[src/rtl/encrypt_pkg.sv]
// Shared constants, stage-1 pipeline record and modular helpers for the
// rotate-and-encode stage of the encrypt shift pipe.
package encrypt_pkg;

    localparam int         ALPHA_N       = 26;
    localparam logic [7:0] ASCII_UPPER_A = 8'd65;
    localparam logic [7:0] ASCII_LOW_A   = 8'd97;
    localparam logic [7:0] ASCII_ERR     = 8'h3F;

    // Stage-1 record: rotated letter vector plus raw byte for pass-through.
    typedef struct packed {
        logic        valid;
        logic        upper;
        logic        low;
        logic        err;
        logic [25:0] onehot;
        logic [7:0]  raw;
    } stage1_t;

    // Add two residues in 0..25 and return the sum modulo 26.
    function automatic logic [4:0] mod26_add(input logic [4:0] a, input logic [4:0] b);
        logic [5:0] sum_v;
        sum_v = {1'b0, a} + {1'b0, b};
        if (sum_v >= 6'(ALPHA_N)) begin
            return 5'(sum_v - 6'(ALPHA_N));
        end else begin
            return sum_v[4:0];
        end
    endfunction

    // True when exactly one bit of a 26-bit letter vector is set.
    function automatic logic is_onehot26(input logic [25:0] v);
        return (v != 26'd0) && ((v & (v - 26'd1)) == 26'd0);
    endfunction

endpackage

[src/rtl/encrypt_onehot_enc.sv]
// Combinational 26-to-5 one-hot encoder. The index is the OR of the
// positions of all set bits, so it is only meaningful when onehot_ok is 1.
module encrypt_onehot_enc
    import encrypt_pkg::*;
(
    input  logic [25:0] onehot,
    output logic [4:0]  idx,
    output logic        onehot_ok
);

    logic [4:0] idx_s;

    // OR together the bit positions of every set bit.
    always_comb begin
        idx_s = 5'd0;
        for (int i = 0; i < ALPHA_N; i++) begin
            idx_s = idx_s | (onehot[i] ? 5'(i) : 5'd0);
        end
    end

    assign idx       = idx_s;
    assign onehot_ok = is_onehot26(onehot);

endmodule

[src/rtl/encrypt_pipe_shift_rot.sv]
// Rotate-and-encode stage: Caesar-rotates the one-hot letter vector from the
// compare stage by a registered key (fixed or progressive, either direction)
// and re-encodes it to ASCII. Two register stages, no back-pressure.
module encrypt_pipe_shift_rot
    import encrypt_pkg::*;
#(
    parameter int KEY_W = 5
) (
    input  logic             clk,
    input  logic             rst,
    input  logic             en_in,
    input  logic             is_alpha_upper_case_in,
    input  logic             is_alpha_low_case_in,
    input  logic [25:0]      extended_shift_data_in,
    input  logic             dir,
    input  logic             key_load,
    input  logic [KEY_W-1:0] key_in,
    input  logic             prog,
    output logic             en_out,
    output logic [7:0]       dout,
    output logic             onehot_err_out
);

    logic [KEY_W-1:0] key_red_s;
    logic [4:0]       key_r;
    logic [4:0]       ofs_r;
    logic             one_flag_s;
    logic             both_flag_s;
    logic             vec_ok_s;
    logic             alpha_ok_s;
    logic             adv_s;
    logic [4:0]       k_s;
    logic [4:0]       rot_s;
    logic [25:0]      rot_opts_s [32];
    logic [25:0]      rotated_s;
    stage1_t          s1_next_s;
    stage1_t          s1_r;
    logic [4:0]       idx_s;
    logic             oh_ok_s;
    logic [7:0]       dout_next_s;
    logic             err_next_s;
    logic             en_out_r;
    logic [7:0]       dout_r;
    logic             err_r;

    // ---------------------------------------------------------------
    // Key and offset
    // ---------------------------------------------------------------
    assign one_flag_s  = is_alpha_upper_case_in ^ is_alpha_low_case_in;
    assign both_flag_s = is_alpha_upper_case_in & is_alpha_low_case_in;
    assign vec_ok_s    = is_onehot26(extended_shift_data_in);
    assign alpha_ok_s  = one_flag_s & vec_ok_s;
    // Only well-formed letters advance the progressive offset; malformed
    // characters leave the keystream where it was.
    assign adv_s       = prog & en_in & alpha_ok_s;

    // Fold an out-of-range key back into 0..25 before it is stored.
    always_comb begin
        key_red_s = key_in;
        if (key_in >= KEY_W'(ALPHA_N)) begin
            key_red_s = key_in - KEY_W'(ALPHA_N);
        end else begin
            key_red_s = key_in;
        end
    end

    // Key register: loaded on key_load, otherwise held.
    always_ff @(posedge clk or posedge rst) begin
        if (rst) begin
            key_r <= 5'd0;
        end else if (key_load) begin
            key_r <= key_red_s[4:0];
        end
    end

    // Progressive offset: cleared by a key load, which beats an advance.
    always_ff @(posedge clk or posedge rst) begin
        if (rst) begin
            ofs_r <= 5'd0;
        end else if (key_load) begin
            ofs_r <= 5'd0;
        end else if (adv_s) begin
            ofs_r <= mod26_add(ofs_r, 5'd1);
        end
    end

    // ---------------------------------------------------------------
    // Stage 1: rotate
    // ---------------------------------------------------------------
    assign k_s = mod26_add(key_r, ofs_r);

    // Decrypt rotates by the additive inverse of the effective key.
    always_comb begin
        rot_s = k_s;
        if (dir) begin
            rot_s = (k_s == 5'd0) ? 5'd0 : (5'(ALPHA_N) - k_s);
        end else begin
            rot_s = k_s;
        end
    end

    // Every left rotation of the 26-bit vector; selectors 26..31 alias
    // back onto 0..5 so the mux has no undefined legs.
    for (genvar r = 0; r < 32; r++) begin : g_rot
        localparam int SH = r % 26;
        assign rot_opts_s[r] = (extended_shift_data_in << SH)
                             | (extended_shift_data_in >> (26 - SH));
    end

    assign rotated_s = rot_opts_s[rot_s];

    // Assemble the stage-1 record from the current inputs.
    always_comb begin
        s1_next_s        = '0;
        s1_next_s.valid  = en_in;
        s1_next_s.upper  = is_alpha_upper_case_in;
        s1_next_s.low    = is_alpha_low_case_in;
        s1_next_s.err    = en_in & (both_flag_s | (one_flag_s & ~vec_ok_s));
        s1_next_s.onehot = rotated_s;
        s1_next_s.raw    = extended_shift_data_in[7:0];
    end

    // Stage-1 register: control always tracks en_in, data only on valid.
    always_ff @(posedge clk or posedge rst) begin
        if (rst) begin
            s1_r <= '0;
        end else begin
            s1_r.valid <= s1_next_s.valid;
            s1_r.err   <= s1_next_s.err;
            if (en_in) begin
                s1_r.upper  <= s1_next_s.upper;
                s1_r.low    <= s1_next_s.low;
                s1_r.onehot <= s1_next_s.onehot;
                s1_r.raw    <= s1_next_s.raw;
            end
        end
    end

    // ---------------------------------------------------------------
    // Stage 2: encode
    // ---------------------------------------------------------------
    encrypt_onehot_enc u_enc (
        .onehot    (s1_r.onehot),
        .idx       (idx_s),
        .onehot_ok (oh_ok_s)
    );

    // Map the rotated letter back to ASCII, or pass the raw byte through.
    always_comb begin
        dout_next_s = ASCII_ERR;
        err_next_s  = 1'b1;
        case ({s1_r.upper, s1_r.low})
            2'b10: begin
                if (s1_r.err || !oh_ok_s) begin
                    dout_next_s = ASCII_ERR;
                    err_next_s  = 1'b1;
                end else begin
                    dout_next_s = ASCII_UPPER_A + {3'b000, idx_s};
                    err_next_s  = 1'b0;
                end
            end
            2'b01: begin
                if (s1_r.err || !oh_ok_s) begin
                    dout_next_s = ASCII_ERR;
                    err_next_s  = 1'b1;
                end else begin
                    dout_next_s = ASCII_LOW_A + {3'b000, idx_s};
                    err_next_s  = 1'b0;
                end
            end
            2'b00: begin
                dout_next_s = s1_r.raw;
                err_next_s  = 1'b0;
            end
            default: begin
                dout_next_s = ASCII_ERR;
                err_next_s  = 1'b1;
            end
        endcase
    end

    // Output register: error flag is qualified by valid so it is 0 when idle.
    always_ff @(posedge clk or posedge rst) begin
        if (rst) begin
            en_out_r <= 1'b0;
            dout_r   <= 8'd0;
            err_r    <= 1'b0;
        end else begin
            en_out_r <= s1_r.valid;
            err_r    <= s1_r.valid & err_next_s;
            if (s1_r.valid) begin
                dout_r <= dout_next_s;
            end
        end
    end

    assign en_out         = en_out_r;
    assign dout           = dout_r;
    assign onehot_err_out = err_r;

endmodule

[config.mk]
export PLATFORM = asap7
export DESIGN_NAME = encrypt_pipe_shift_rot
export DESIGN_NICKNAME = d
export VERILOG_FILES = /design/src/rtl/encrypt_pkg.sv /design/src/rtl/encrypt_onehot_enc.sv /design/src/rtl/encrypt_pipe_shift_rot.sv
export SDC_FILE = /design/constraint.sdc
export NUM_CORES = 1
export LEC_CHECK = 0
export ABC_CLOCK_PERIOD_IN_PS = 760
export BUFFER_PORTS_ARGS = -buffer_cell BUFx3_ASAP7_75t_R
export CAP_MARGIN = 20
export CELL_PAD_IN_SITES_DETAIL_PLACEMENT = 0
export CELL_PAD_IN_SITES_GLOBAL_PLACEMENT = 1
export CORE_MARGIN = 2
export CORE_UTILIZATION = 45
export CORNER = TC
export DETAILED_ROUTE_END_ITERATION = 6
export GPL_TIMING_DRIVEN = 0
export PLACE_DENSITY_LB_ADDON = 0.1
export REMOVE_ABC_BUFFERS = 1
export SLEW_MARGIN = 20
export SYNTH_ARGS = -nofsm -noshare
export SYNTH_HDL_FRONTEND = slang
export SYNTH_SLANG_ARGS = --single-unit
[constraint.sdc]
# times in ps, capacitances in fF
create_clock -name clk -period 760 [get_ports clk]
set_clock_uncertainty 15 [all_clocks]
set_input_delay 0 -clock clk [delete_from_list [all_inputs] [get_ports clk]]
set_output_delay 0 -clock clk [all_outputs]
set_load 3 [all_outputs]
[asap7_excerpts/config.mk]
# From asap7/config.mk (excerpt)
# The design's config.mk overrides what is set with ?=.
export DONT_USE_CELLS          = *x1p*_ASAP7* *xp*_ASAP7*
export DONT_USE_CELLS          += SDF* ICG*
export MIN_ROUTING_LAYER       ?= M2
export MIN_CLK_ROUTING_LAYER   ?= M4
export MAX_ROUTING_LAYER       ?= M7
[asap7_excerpts/tech.lef]
# From asap7/lef/asap7_tech_1x_201209.lef (excerpt)
LAYER M1
  TYPE ROUTING ;
  DIRECTION VERTICAL ;
  PITCH 0.036 ;
  WIDTH 0.018 ;
END M1
LAYER M2
  TYPE ROUTING ;
  DIRECTION HORIZONTAL ;
  WIDTH 0.018 ;
  PITCH 0.045 0.036 ;
END M2
LAYER M3
  TYPE ROUTING ;
  DIRECTION VERTICAL ;
  PITCH 0.036 ;
  WIDTH 0.018 ;
END M3
LAYER M4
  TYPE ROUTING ;
  DIRECTION HORIZONTAL ;
  PITCH 0.048 ;
  WIDTH 0.024 ;
END M4
LAYER M5
  TYPE ROUTING ;
  DIRECTION VERTICAL ;
  PITCH 0.048 ;
  WIDTH 0.024 ;
END M5
LAYER M6
  TYPE ROUTING ;
  DIRECTION HORIZONTAL ;
  PITCH 0.064 ;
  WIDTH 0.032 ;
END M6
LAYER M7
  TYPE ROUTING ;
  DIRECTION VERTICAL ;
  PITCH 0.064 ;
  WIDTH 0.032 ;
  TYPE ROUTING ;
  DIRECTION VERTICAL ;
END M7
# From asap7/lef/asap7sc7p5t_28_R_1x_220121a.lef (excerpt)
SITE asap7sc7p5t
  CLASS CORE ;
  SIZE 0.054 BY 0.270 ;
END asap7sc7p5t
[asap7_excerpts/setRC.tcl]
# From asap7/setRC.tcl (excerpt)
# kohm/um and fF/um, for estimates until the routed wires are extracted.
set_layer_rc -layer M2 -resistance 4.62311E-02 -capacitance 1.84542E-01
set_layer_rc -layer M3 -resistance 3.63251E-02 -capacitance 1.53955E-01
set_layer_rc -layer M4 -resistance 2.03083E-02 -capacitance 1.89434E-01
set_layer_rc -layer M5 -resistance 1.93005E-02 -capacitance 1.71593E-01
set_layer_rc -layer M6 -resistance 1.18619E-02 -capacitance 1.76146E-01
set_layer_rc -layer M7 -resistance 1.25311E-02 -capacitance 1.47030E-01
set_wire_rc -signal -resistance 3.23151E-02 -capacitance 1.73323E-01
set_wire_rc -clock -resistance 5.13971E-02 -capacitance 1.44549E-01
[asap7_excerpts/cells.lib]
/* Excerpt of the cell library that the flow read, with its values unchanged. It holds, for a
   selection of cell families, the type with the most instances after synthesis of the first run. It
   also covers part of the worst setup path after layout of the first run. Delay tables are given
   for some arcs of that path, cut to the rows and columns near its slews and loads. Where several
   tables fit an arc's edges, the slowest sets its delay; tables that set no delay on this path are
   left out. Units and nominal conditions, the same in each file, are given once. Other cells,
   attributes and tables are omitted. */
/* asap7/lib/NLDM/asap7sc7p5t_OA_RVT_TT_nldm_211120.lib.gz */
library (asap7sc7p5t_OA_RVT_TT_nldm_211120) {
  delay_model : table_lookup;
  capacitive_load_unit (1,ff);
  leakage_power_unit : "1pW";
  time_unit : "1ps";
  voltage_unit : "1V";
  input_threshold_pct_fall : 50;
  input_threshold_pct_rise : 50;
  nom_temperature : 25;
  nom_voltage : 0.7;
  output_threshold_pct_fall : 50;
  output_threshold_pct_rise : 50;
  slew_lower_threshold_pct_fall : 10;
  slew_lower_threshold_pct_rise : 10;
  slew_upper_threshold_pct_fall : 90;
  slew_upper_threshold_pct_rise : 90;
  operating_conditions (PVT_0P7V_25C) {
    process : 1;
    temperature : 25;
    voltage : 0.7;
  }
  lu_table_template (delay_template_7x7_x1) {
    variable_1 : input_net_transition;
    variable_2 : total_output_net_capacitance;
  }
  cell (OA222x2_ASAP7_75t_R) {
    area : 0.17496;
    pin (Y) {
      direction : output;
      function : "(A1 * B1 * C1) + (A1 * B1 * C2) + (A1 * B2 * C1) + (A1 * B2 * C2) + (A2 * B1 * C1) + (A2 * B1 * C2) + (A2 * B2 * C1) + (A2 * B2 * C2)";
      max_capacitance : 92.16;
      timing () {
        related_pin : "C1";
        timing_sense : positive_unate;
        timing_type : combinational;
        when : "(A1 * A2 * !B1 * B2 * !C2)";
        cell_fall (delay_template_7x7_x1) {
          index_1 ("20, 40, 80");
          index_2 ("1.44, 2.88, 5.76");
          values ( \
            "36.1426, 40.0739, 46.3673", \
            "42.9467, 46.8493, 53.1445", \
            "54.2434, 58.3379, 64.7687" \
          );
        }
      }
    }
    pin (A1) {
      direction : input;
      capacitance : 0.589071;
      rise_capacitance : 0.588953;
      fall_capacitance : 0.589071;
    }
    pin (A2) {
      direction : input;
      capacitance : 0.54543;
      rise_capacitance : 0.538624;
      fall_capacitance : 0.54543;
    }
    pin (B1) {
      direction : input;
      capacitance : 0.544597;
      rise_capacitance : 0.544597;
      fall_capacitance : 0.538149;
    }
    pin (B2) {
      direction : input;
      capacitance : 0.498912;
      rise_capacitance : 0.497985;
      fall_capacitance : 0.498912;
    }
    pin (C1) {
      direction : input;
      capacitance : 0.548482;
      rise_capacitance : 0.548482;
      fall_capacitance : 0.541228;
    }
    pin (C2) {
      direction : input;
      capacitance : 0.515187;
      rise_capacitance : 0.515187;
      fall_capacitance : 0.514814;
    }
  }
}
/* asap7/lib/NLDM/asap7sc7p5t_SIMPLE_RVT_TT_nldm_211120.lib.gz */
library (asap7sc7p5t_SIMPLE_RVT_TT_nldm_211120) {
  lu_table_template (delay_template_7x7_x1) {
    variable_1 : input_net_transition;
    variable_2 : total_output_net_capacitance;
  }
  cell (AND2x2_ASAP7_75t_R) {
    area : 0.08748;
    pin (Y) {
      direction : output;
      function : "(A * B)";
      max_capacitance : 92.16;
      timing () {
        related_pin : "A";
        timing_sense : positive_unate;
        timing_type : combinational;
        cell_fall (delay_template_7x7_x1) {
          index_1 ("20, 40, 80, 160");
          index_2 ("1.44, 2.88");
          values ( \
            "25.4196, 28.5315", \
            "32.0602, 35.2617", \
            "42.0096, 45.4473", \
            "56.0245, 59.8294" \
          );
        }
      }
    }
    pin (A) {
      direction : input;
      capacitance : 0.483326;
      rise_capacitance : 0.483326;
      fall_capacitance : 0.470103;
    }
    pin (B) {
      direction : input;
      capacitance : 0.526322;
      rise_capacitance : 0.526025;
      fall_capacitance : 0.526322;
    }
  }
  cell (AND3x1_ASAP7_75t_R) {
    area : 0.08748;
    leakage_power () {
      value : 100.76;
    }
    pin (Y) {
      direction : output;
      function : "(A * B * C)";
      max_capacitance : 46.08;
    }
    pin (A) {
      direction : input;
      capacitance : 0.589755;
      rise_capacitance : 0.589102;
      fall_capacitance : 0.589755;
    }
    pin (B) {
      direction : input;
      capacitance : 0.553015;
      rise_capacitance : 0.553015;
      fall_capacitance : 0.541101;
    }
    pin (C) {
      direction : input;
      capacitance : 0.55229;
      rise_capacitance : 0.55229;
      fall_capacitance : 0.539277;
    }
  }
  cell (NAND2x1_ASAP7_75t_R) {
    area : 0.08748;
    leakage_power () {
      value : 91.2355;
    }
    pin (Y) {
      direction : output;
      function : "(!A) + (!B)";
      max_capacitance : 46.08;
      timing () {
        related_pin : "B";
        timing_sense : negative_unate;
        timing_type : combinational;
        cell_fall (delay_template_7x7_x1) {
          index_1 ("10, 20, 40, 80");
          index_2 ("1.44, 2.88, 5.76");
          values ( \
            "10.2745, 14.4145, 22.6994", \
            "13.1088, 17.7457, 25.9856", \
            "16.8992, 23.1671, 32.7547", \
            "21.3879, 30.0204, 43.0511" \
          );
        }
      }
    }
    pin (A) {
      direction : input;
      capacitance : 0.990183;
      rise_capacitance : 0.990183;
      fall_capacitance : 0.953971;
    }
    pin (B) {
      direction : input;
      capacitance : 0.990331;
      rise_capacitance : 0.988843;
      fall_capacitance : 0.990331;
    }
  }
  cell (NOR3x1_ASAP7_75t_R) {
    area : 0.16038;
    pin (Y) {
      direction : output;
      function : "(!A * !B * !C)";
      max_capacitance : 46.08;
      timing () {
        related_pin : "A";
        timing_sense : negative_unate;
        timing_type : combinational;
        cell_fall (delay_template_7x7_x1) {
          index_1 ("10, 20");
          index_2 ("5.76, 11.52, 23.04, 46.08");
          values ( \
            "27.2404, 45.995, 83.386, 158.09", \
            "30.5789, 49.514, 86.8554, 161.565" \
          );
        }
      }
    }
    pin (A) {
      direction : input;
      capacitance : 1.31584;
      rise_capacitance : 1.31584;
      fall_capacitance : 1.31276;
    }
    pin (B) {
      direction : input;
      capacitance : 1.27821;
      rise_capacitance : 1.22697;
      fall_capacitance : 1.27821;
    }
    pin (C) {
      direction : input;
      capacitance : 1.2352;
      rise_capacitance : 1.17855;
      fall_capacitance : 1.2352;
    }
  }
  cell (OR4x1_ASAP7_75t_R) {
    area : 0.10206;
    leakage_power () {
      value : 88.8269;
    }
    pin (Y) {
      direction : output;
      function : "(A) + (B) + (C) + (D)";
      max_capacitance : 46.08;
      timing () {
        related_pin : "C";
        timing_sense : positive_unate;
        timing_type : combinational;
        cell_fall (delay_template_7x7_x1) {
          index_1 ("5, 10");
          index_2 ("0.72, 1.44, 2.88, 5.76");
          values ( \
            "35.9731, 40.037, 46.6531, 57.6871", \
            "37.0221, 41.0928, 47.6996, 58.7343" \
          );
        }
      }
    }
    pin (A) {
      direction : input;
      capacitance : 0.596175;
      rise_capacitance : 0.596175;
      fall_capacitance : 0.592498;
    }
    pin (B) {
      direction : input;
      capacitance : 0.551855;
      rise_capacitance : 0.541074;
      fall_capacitance : 0.551855;
    }
    pin (C) {
      direction : input;
      capacitance : 0.547777;
      rise_capacitance : 0.537029;
      fall_capacitance : 0.547777;
    }
    pin (D) {
      direction : input;
      capacitance : 0.567232;
      rise_capacitance : 0.554792;
      fall_capacitance : 0.567232;
    }
  }
  cell (XNOR2x2_ASAP7_75t_R) {
    area : 0.16038;
    pin (Y) {
      direction : output;
      function : "(A * B) + (!A * !B)";
      max_capacitance : 92.16;
      timing () {
        related_pin : "B";
        timing_sense : negative_unate;
        timing_type : combinational;
        when : "!A";
        cell_rise (delay_template_7x7_x1) {
          index_1 ("10, 20");
          index_2 ("2.88, 5.76");
          values ( \
            "33.0178, 39.0257", \
            "36.0274, 42.0367" \
          );
        }
      }
    }
    pin (A) {
      direction : input;
      capacitance : 0.972655;
      rise_capacitance : 0.968393;
      fall_capacitance : 0.972655;
    }
    pin (B) {
      direction : input;
      capacitance : 0.940348;
      rise_capacitance : 0.940348;
      fall_capacitance : 0.83577;
    }
  }
}
# ---- Cells and area after synthesis of the first run, for the excerpt's cell types
# lib_cell n total_area_um2
set synth_cells_by_type {}
lappend synth_cells_by_type {NAND2x1 83 7.261}
lappend synth_cells_by_type {AND3x1 69 6.036}
lappend synth_cells_by_type {OR4x1 67 6.838}
lappend synth_cells_by_type {AND2x2 30 2.624}
lappend synth_cells_by_type {OA222x2 26 4.549}
lappend synth_cells_by_type {XNOR2x2 10 1.604}
lappend synth_cells_by_type {NOR3x1 2 0.321}
lappend synth_cells_by_type {{other types (34)} 460 62.169}
lappend synth_cells_by_type {{all cells} 747 91.402}

# ---- Slew, load and delay along the final worst setup path of the first run
# Extracted parasitics: loads include the wires, and delays are computed at the effective capacitance, not at the whole load.
dict set report layout_launch {
  kind {register -> register}
  launch_clock_arrival_ps 60.2
}
# lib_cell arc edge_in_out wire_delay_in_ps input_slew_ps fanout output_load_fF cell_delay_ps
set layout_arcs {}
lappend layout_arcs {DFFASRHQNx1 {CLK to QN} {rise to fall} 0.0 18.4 11 11.42 104.9}
lappend layout_arcs {OR2x2 {A to Y} {fall to fall} 2.9 97.6 1 1.87 41.8}
lappend layout_arcs {FAx1 {CI to CON} {fall to rise} 0.3 15.0 2 2.13 32.9}
lappend layout_arcs {XNOR2x2 {B to Y} {rise to fall} 0.1 74.6 2 1.85 48.0}
lappend layout_arcs {XNOR2x2 {B to Y} {fall to rise} 0.1 14.3 5 4.08 36.5}
lappend layout_arcs {NAND2x1 {B to Y} {rise to fall} 0.6 25.1 4 2.82 18.8}
lappend layout_arcs {NAND2x1 {B to Y} {fall to rise} 0.2 25.5 7 5.59 35.2}
lappend layout_arcs {OA21x2 {A1 to Y} {rise to rise} 0.6 57.5 7 6.40 45.9}
lappend layout_arcs {OA211x2 {A1 to Y} {rise to rise} 0.1 34.9 2 2.38 37.4}
lappend layout_arcs {NOR3x1 {A to Y} {rise to fall} 0.3 19.0 27 18.91 70.0}
lappend layout_arcs {OA211x2 {B to Y} {fall to fall} 1.6 149.1 26 14.75 107.1}
lappend layout_arcs {AND2x2 {A to Y} {fall to fall} 2.6 66.0 1 0.63 36.6}
lappend layout_arcs {OR4x1 {C to Y} {fall to fall} 0.0 9.4 2 2.79 46.8}
lappend layout_arcs {OA222x2 {C1 to Y} {fall to fall} 0.9 29.2 1 0.62 37.0}
dict set report layout_path_end {
  t_arrival_ps 769.6
  t_required_ps 800.1
  path_slack_ps 30.6
}

==> results.yml, run 1 <==
floorplan:
  die_width_um: 18.3
  rows: 52
  start_util_pct: 46.0
  die-area_sq_um: 333
  core_sq_um: 199
  io_pins: 49
  die_y_um: 18.3
critical_path:
  startpoint_type: "flip-flop"
  worstSetupStartpoint: "ofs_r[0]"
  critPathMaxFanout: 27
  arrival_ps: 770
  crit_path_end_kind: "flip-flop"
  required_ps: 800
  r2r-start: "ofs_r[0]"
  path_class: "reg2reg"
route:
  vias: 8240
  ant_nets: 0
  wire_per_inst_um: 2.32
  drt_pass1_iterations: 5
  first_iter_violations: 244
  drc: 0
  routed_wl_um: 2310
  vias_per_cell: 8.28
synth:
  synth_area_leader_cell: "DFFASRHQNx1"
  syn_area_sq_um: 91.4
  postSynth.asyncResetShare_pct: 100
  yosysMostFrequentCell: "NAND2x1"
  ys_top_cells_by_area: "DFFASRHQNx1 (24%), NAND2x1 (7.9%), OR4x1 (7.5%)"
  ys_seq_area_share_pct: 24.1
  ys_seq_elements: 58
  synthCells: 747
  synth_top_flop_cell: "DFFASRHQNx1"
  synth_cell_types: 41
  synth_top_area_share_pct: 24.1
  avgSynthCellArea_sq_um: 0.122
  synth_common_cells: "NAND2x1 (83), AND3x1 (69), OR4x1 (67)"
  ys.warnings.count: 1
sta:
  rsz0062_at_grt: "false"
  fin_hold_ws_ps: 4.06
  worst_pin_slew_ps: 188
  worst_slack_ps: 30.6
  hold_viol_final: 0
  max-slew-margin-rel_pct: 41.1
  min_period_over_period_pct: 96.0
  fin_crit_ps: 729
  finalSetupViolations: 0
  slew_viol_final: 0
  clock.fmax_ghz: 1.37
  setup_tns_ps: 0
placement:
  gp_congestion: 0.602
  dp_cells: 908
  port_buffers: 48
  pre_cts_slack_ps: -67.3
  hpwl_um: 1670
run:
  maxCapViolations: 0
final_layout:
  fin_nets: 927
  fill_cells: 1113
  finalNonFillerCells: 995
  fin_util_pct: 53.2
  drive_gt1_share_pct: 32.8
  num_antenna_cells: 0
  area_growth_pct: 15.6
power:
  leakagePower_uw: 0.0775
  ir_worst_vdd_uv: 1470
  power_density_nw_per_um2: 4640
clocking:
  clk_pin_slew_ps: 20
  numCtsBuffers: 9
  cts_sinks: 58
  h-tree-depth: 3
  clk_path_buf_depth: 2
  cts_tree: "done"
  clockRootBuffer: "BUFx4"
  clkLatencyLatePin_ps: 62
grt:
  grt_pass1_vias: 7163
  grt_usage_pct: 8.04
  grt_pass1_wl_um: 3630
  overflow: 0
  grt_max_degree: 53
hold_path:
  hp-start: "extended_shift_data_in[1]"
  hp-class: "in2reg"
run_status:
  status: "finished, final reports clean"
## metal layers
metal  global-route usage (%)  wire [um]
M7                          0          0
M3                       15.5       1100
M5                       2.22         75
M6                          0          0
M4                       1.38        208
M2                       20.0        923
## flip-flops by register name, indices dropped and copies added, names as in the netlist
register / flops
onehot_err_out: 1
dout: 8
key_r: 5
s1_r: 38
ofs_r: 5
en_out: 1
## repair_timing
action / CTS / global route
hold buffers: 67 / 3
setup endpoints to repair: 26 / 0
resized for setup: 0 / 0
setup buffers: 2 / 0
endpoints found under the hold margin: 106 / 3
## per-stage QoR
| step | cell area (sq um) | power (uW) |
|---|---|---|
| 4_1_cts | 105 | 487 |
| 6_report | 106 | 490 |
| 5_1_grt | 106 | 507 |
| 3_3_place_gp | 96.6 | 400 |
| 2_1_floorplan | 89.3 | 354 |
| 3_5_place_dp | 98.6 | 408 |
## power by group
group	internal, uW	total [uW]	switching [uW]	leakage [uW]
Combinational	128	262	134	0.0648
Sequential	115	155	39.8	0.0104
Clock	41.5	73.2	31.6	0.00224
## final cells by class
| class | instances | area (sq um) | share of cell area [%] |
|---|---|---|---|
| multi-input combinational | 571 | 62.4 | 59.0 |
| sequential | 58 | 22.0 | 20.8 |
| timing repair buffer | 133 | 11.5 | 10.9 |
| tap | 104 | 3.03 | 2.87 |
| tie | 58 | 2.54 | 2.40 |
| inverter | 56 | 2.46 | 2.33 |
| clock buffer | 14 | 1.72 | 1.63 |
| clock inverter | 1 | 0.0729 | 0.0690 |
## final timing paths
check / to / slack, ps / cells past startpoint
min in group asynchronous: ofs_r[3] / 15 / 7
max in group asynchronous: s1_r[31] / 676 / 7
max reg2reg: s1_r[32] / 31 / 13
min: s1_r[1] / 4 / 5
max: s1_r[32] / 31 / 13
min reg2reg: dout[5] / 42 / 1
## cells by family (layout without fill, tap and decap cells)
family	count (synthesis)	after routing	share of synthesized area, %
other cells	1	58	0.0479
buf+inv	117	204	7.67
compound gates	183	183	25.3
flops	58	58	24.1
xor+xnor	15	15	2.63
simple gates	360	360	38.3
fa+ha+maj	13	13	1.95
## cells in the final DEF, fill, tap and decap left out, drive strengths merged, types with 23 or more instances in the layout
cell,n
NAND2,83
OR3,34
OR4,67
BUF,147
AO22,25
NAND3,26
AO21,23
DFFASRHQN,58
TIEHI,58
AND3,69
OA21,23
AND2,30
OA222,26
INV,57
AO32,30
## worst max-delay path, stage by stage, from the launching register on
cell and delay [ps]:
DFFASRHQNx1 105, OR2x2 42, FAx1 33, XNOR2x2 48
XNOR2x2 37, NAND2x1 19, NAND2x1 35, OA21x2 46
OA211x2 37, NOR3x1 70, OA211x2 107, AND2x2 37
OR4x1 47, OA222x2 37
Power figures use the tool's default switching activity.
==> inputs of run 2 (changes only) <==
==> constraint.sdc (replaced) <==
# times in ps, capacitances in fF
create_clock -name clk -period 760 [get_ports clk]
set_clock_uncertainty 15 [all_clocks]
set_input_delay 76 -clock clk [delete_from_list [all_inputs] [get_ports clk]]
set_output_delay 76 -clock clk [all_outputs]
set_load 3 [all_outputs]
==> results.yml, run 2 (synthesis results as in run 1) <==
critical_path:
  crit_path_end_kind: "flip-flop"
  path_class: "reg2reg"
  slowest_delay_ps: 107
  required_ps: 800
  cpMaxStageDelayCell: "OA211x2"
  startpoint_type: "flip-flop"
  critPathMaxFanout: 27
  cp_cell_sequence: "OR2x2 > FAx1 > XNOR2x2 > XNOR2x2 > NAND2x1 > NAND2x1 > OA21x2 > OA211x2 > NOR3x1 > OA211x2 > AND2x2 > OR4x1 > OA222x2"
  arrival_ps: 767
sta:
  finalSetupViolations: 0
  worst_pin_slew_ps: 188
  fin_hold_ws_ps: 11.1
  worst_slack_ps: 32.5
  slew_viol_final: 0
  max-slew-margin-rel_pct: 41.3
  min_period_over_period_pct: 95.7
  rsz0062_at_grt: "false"
  fin_crit_ps: 727
  hold_viol_final: 0
  clock.fmax_ghz: 1.37
route:
  drc: 0
  vias_per_cell: 8.50
  first_iter_violations: 280
  vias: 7859
  routed_wl_um: 2230
  ant_nets: 0
  m2_length_um: 915
  wl_m3_um: 1060
  highest_layer: "M5"
  drt_pass1_iterations: 4
  wl_m4_um: 187
  wire_per_inst_um: 2.41
clocking:
  cts_sinks: 58
  clockRootBuffer: "BUFx4"
  clk_path_buf_depth: 2
  h-tree-depth: 3
  cts_tree: "done"
  numCtsBuffers: 9
  clk_pin_slew_ps: 19
  cts_resized: 0
  clkLatencyLatePin_ps: 61
  cts-hold-fix-buffers: 0
  cts_setup_buffers: 2
grt:
  grt_usage_pct: 7.74
  overflow: 0
  grt_pass1_vias: 6799
  grt_max_degree: 53
  grt_pass1_wl_um: 3490
run:
  maxCapViolations: 0
power:
  leakagePower_uw: 0.0726
  pwr-share-comb_pct: 52.7
  p_sw_uw: 203
  power_density_nw_per_um2: 4800
  seqPwrFrac_pct: 32.1
  p_int_uw: 280
  ir_worst_vdd_uv: 1410
  swShare_pct: 42.0
  p_clk_share_pct: 15.1
final_layout:
  area_growth_pct: 10.0
  num_antenna_cells: 0
  regMostFlops: "s1_r"
  largest_register_ffs: 38
  layout_commonest_cell: "NAND2x1"
  fin_nets: 857
  final_cell_mix: "NAND2x1 (83), AND3x1 (69), OR4x1 (67)"
  drive_gt1_share_pct: 27.0
floorplan:
  start_util_pct: 46.0
  die_width_um: 18.3
  die-area_sq_um: 333
  die_y_um: 18.3
  rows: 52
  core_sq_um: 199
  io_pins: 49
placement:
  gp_congestion: 0.602
  port_buffers: 48
  hpwl_um: 1670
  pre_cts_slack_ps: -67.3
hold_path:
  hp-class: "in2async"
run_status:
  status: "finished, final reports clean"
run 2: cell count changes in the layout (fill, tap and decap cells not counted):
cell | before | now
BUFx2 | 71 | 1
run 2: power by group through the flow:
stage	Combinational, uW	Sequential (uW)	Clock [uW]
after floorplan	206	148	0
after global placement	243	157	0
after detailed placement	252	157	0
after CTS	253	154	73.5
after global routing	266	157	76.7
final	254	155	73.1
run 2: through the flow:
step	setup TNS, ps	util (%)	instance area (sq um)	instances	total power, uW
after global placement	-4831	48.6	96.6	895	400
after CTS	0	50.6	101	925	481
final	0	50.6	101	925	483
after floorplan	-1986	-	89.3	743	354
after detailed placement	-1546	49.6	98.6	908	408
after global routing	0	50.6	101	925	500
run 2: cell type report:
class	count	area (sq um)
fill	1099	98.1
multi-input combinational	571	62.4
sequential	58	22.0
timing repair buffer	63	6.42
tap	104	3.03
tie	58	2.54
inverter	56	2.46
clock buffer	14	1.72
clock inverter	1	0.0729
run 2: critical path: cells and delay by family (launching register included):
family          cells  cell delay [ps]
fa+ha+maj           1               33
compound gates      4              226
simple gates        6              248
xor+xnor            2               84
flops               1              105
run 2: final timing paths:
path                          start        to  slack, ps  cells after the start
setup / recovery           ofs_r[0]  s1_r[32]         33                     13
hold / removal                  rst  s1_r[25]         11                      2
setup reg to reg           ofs_r[0]  s1_r[32]         33                     13
hold reg to reg             dout[2]   dout[2]         42                      1
max in group asynchronous       rst   s1_r[0]        652                      3
min in group clk           key_load  ofs_r[4]         12                      2
run 2: routing by layer:
layer | vias up | track usage (%)
M1 | 2936 | -
M5 | 0 | 1.99
M6 | 0 | 0
M2 | 4397 | 19.6
M3 | 473 | 14.7
M4 | 53 | 1.28
M7 | - | 0
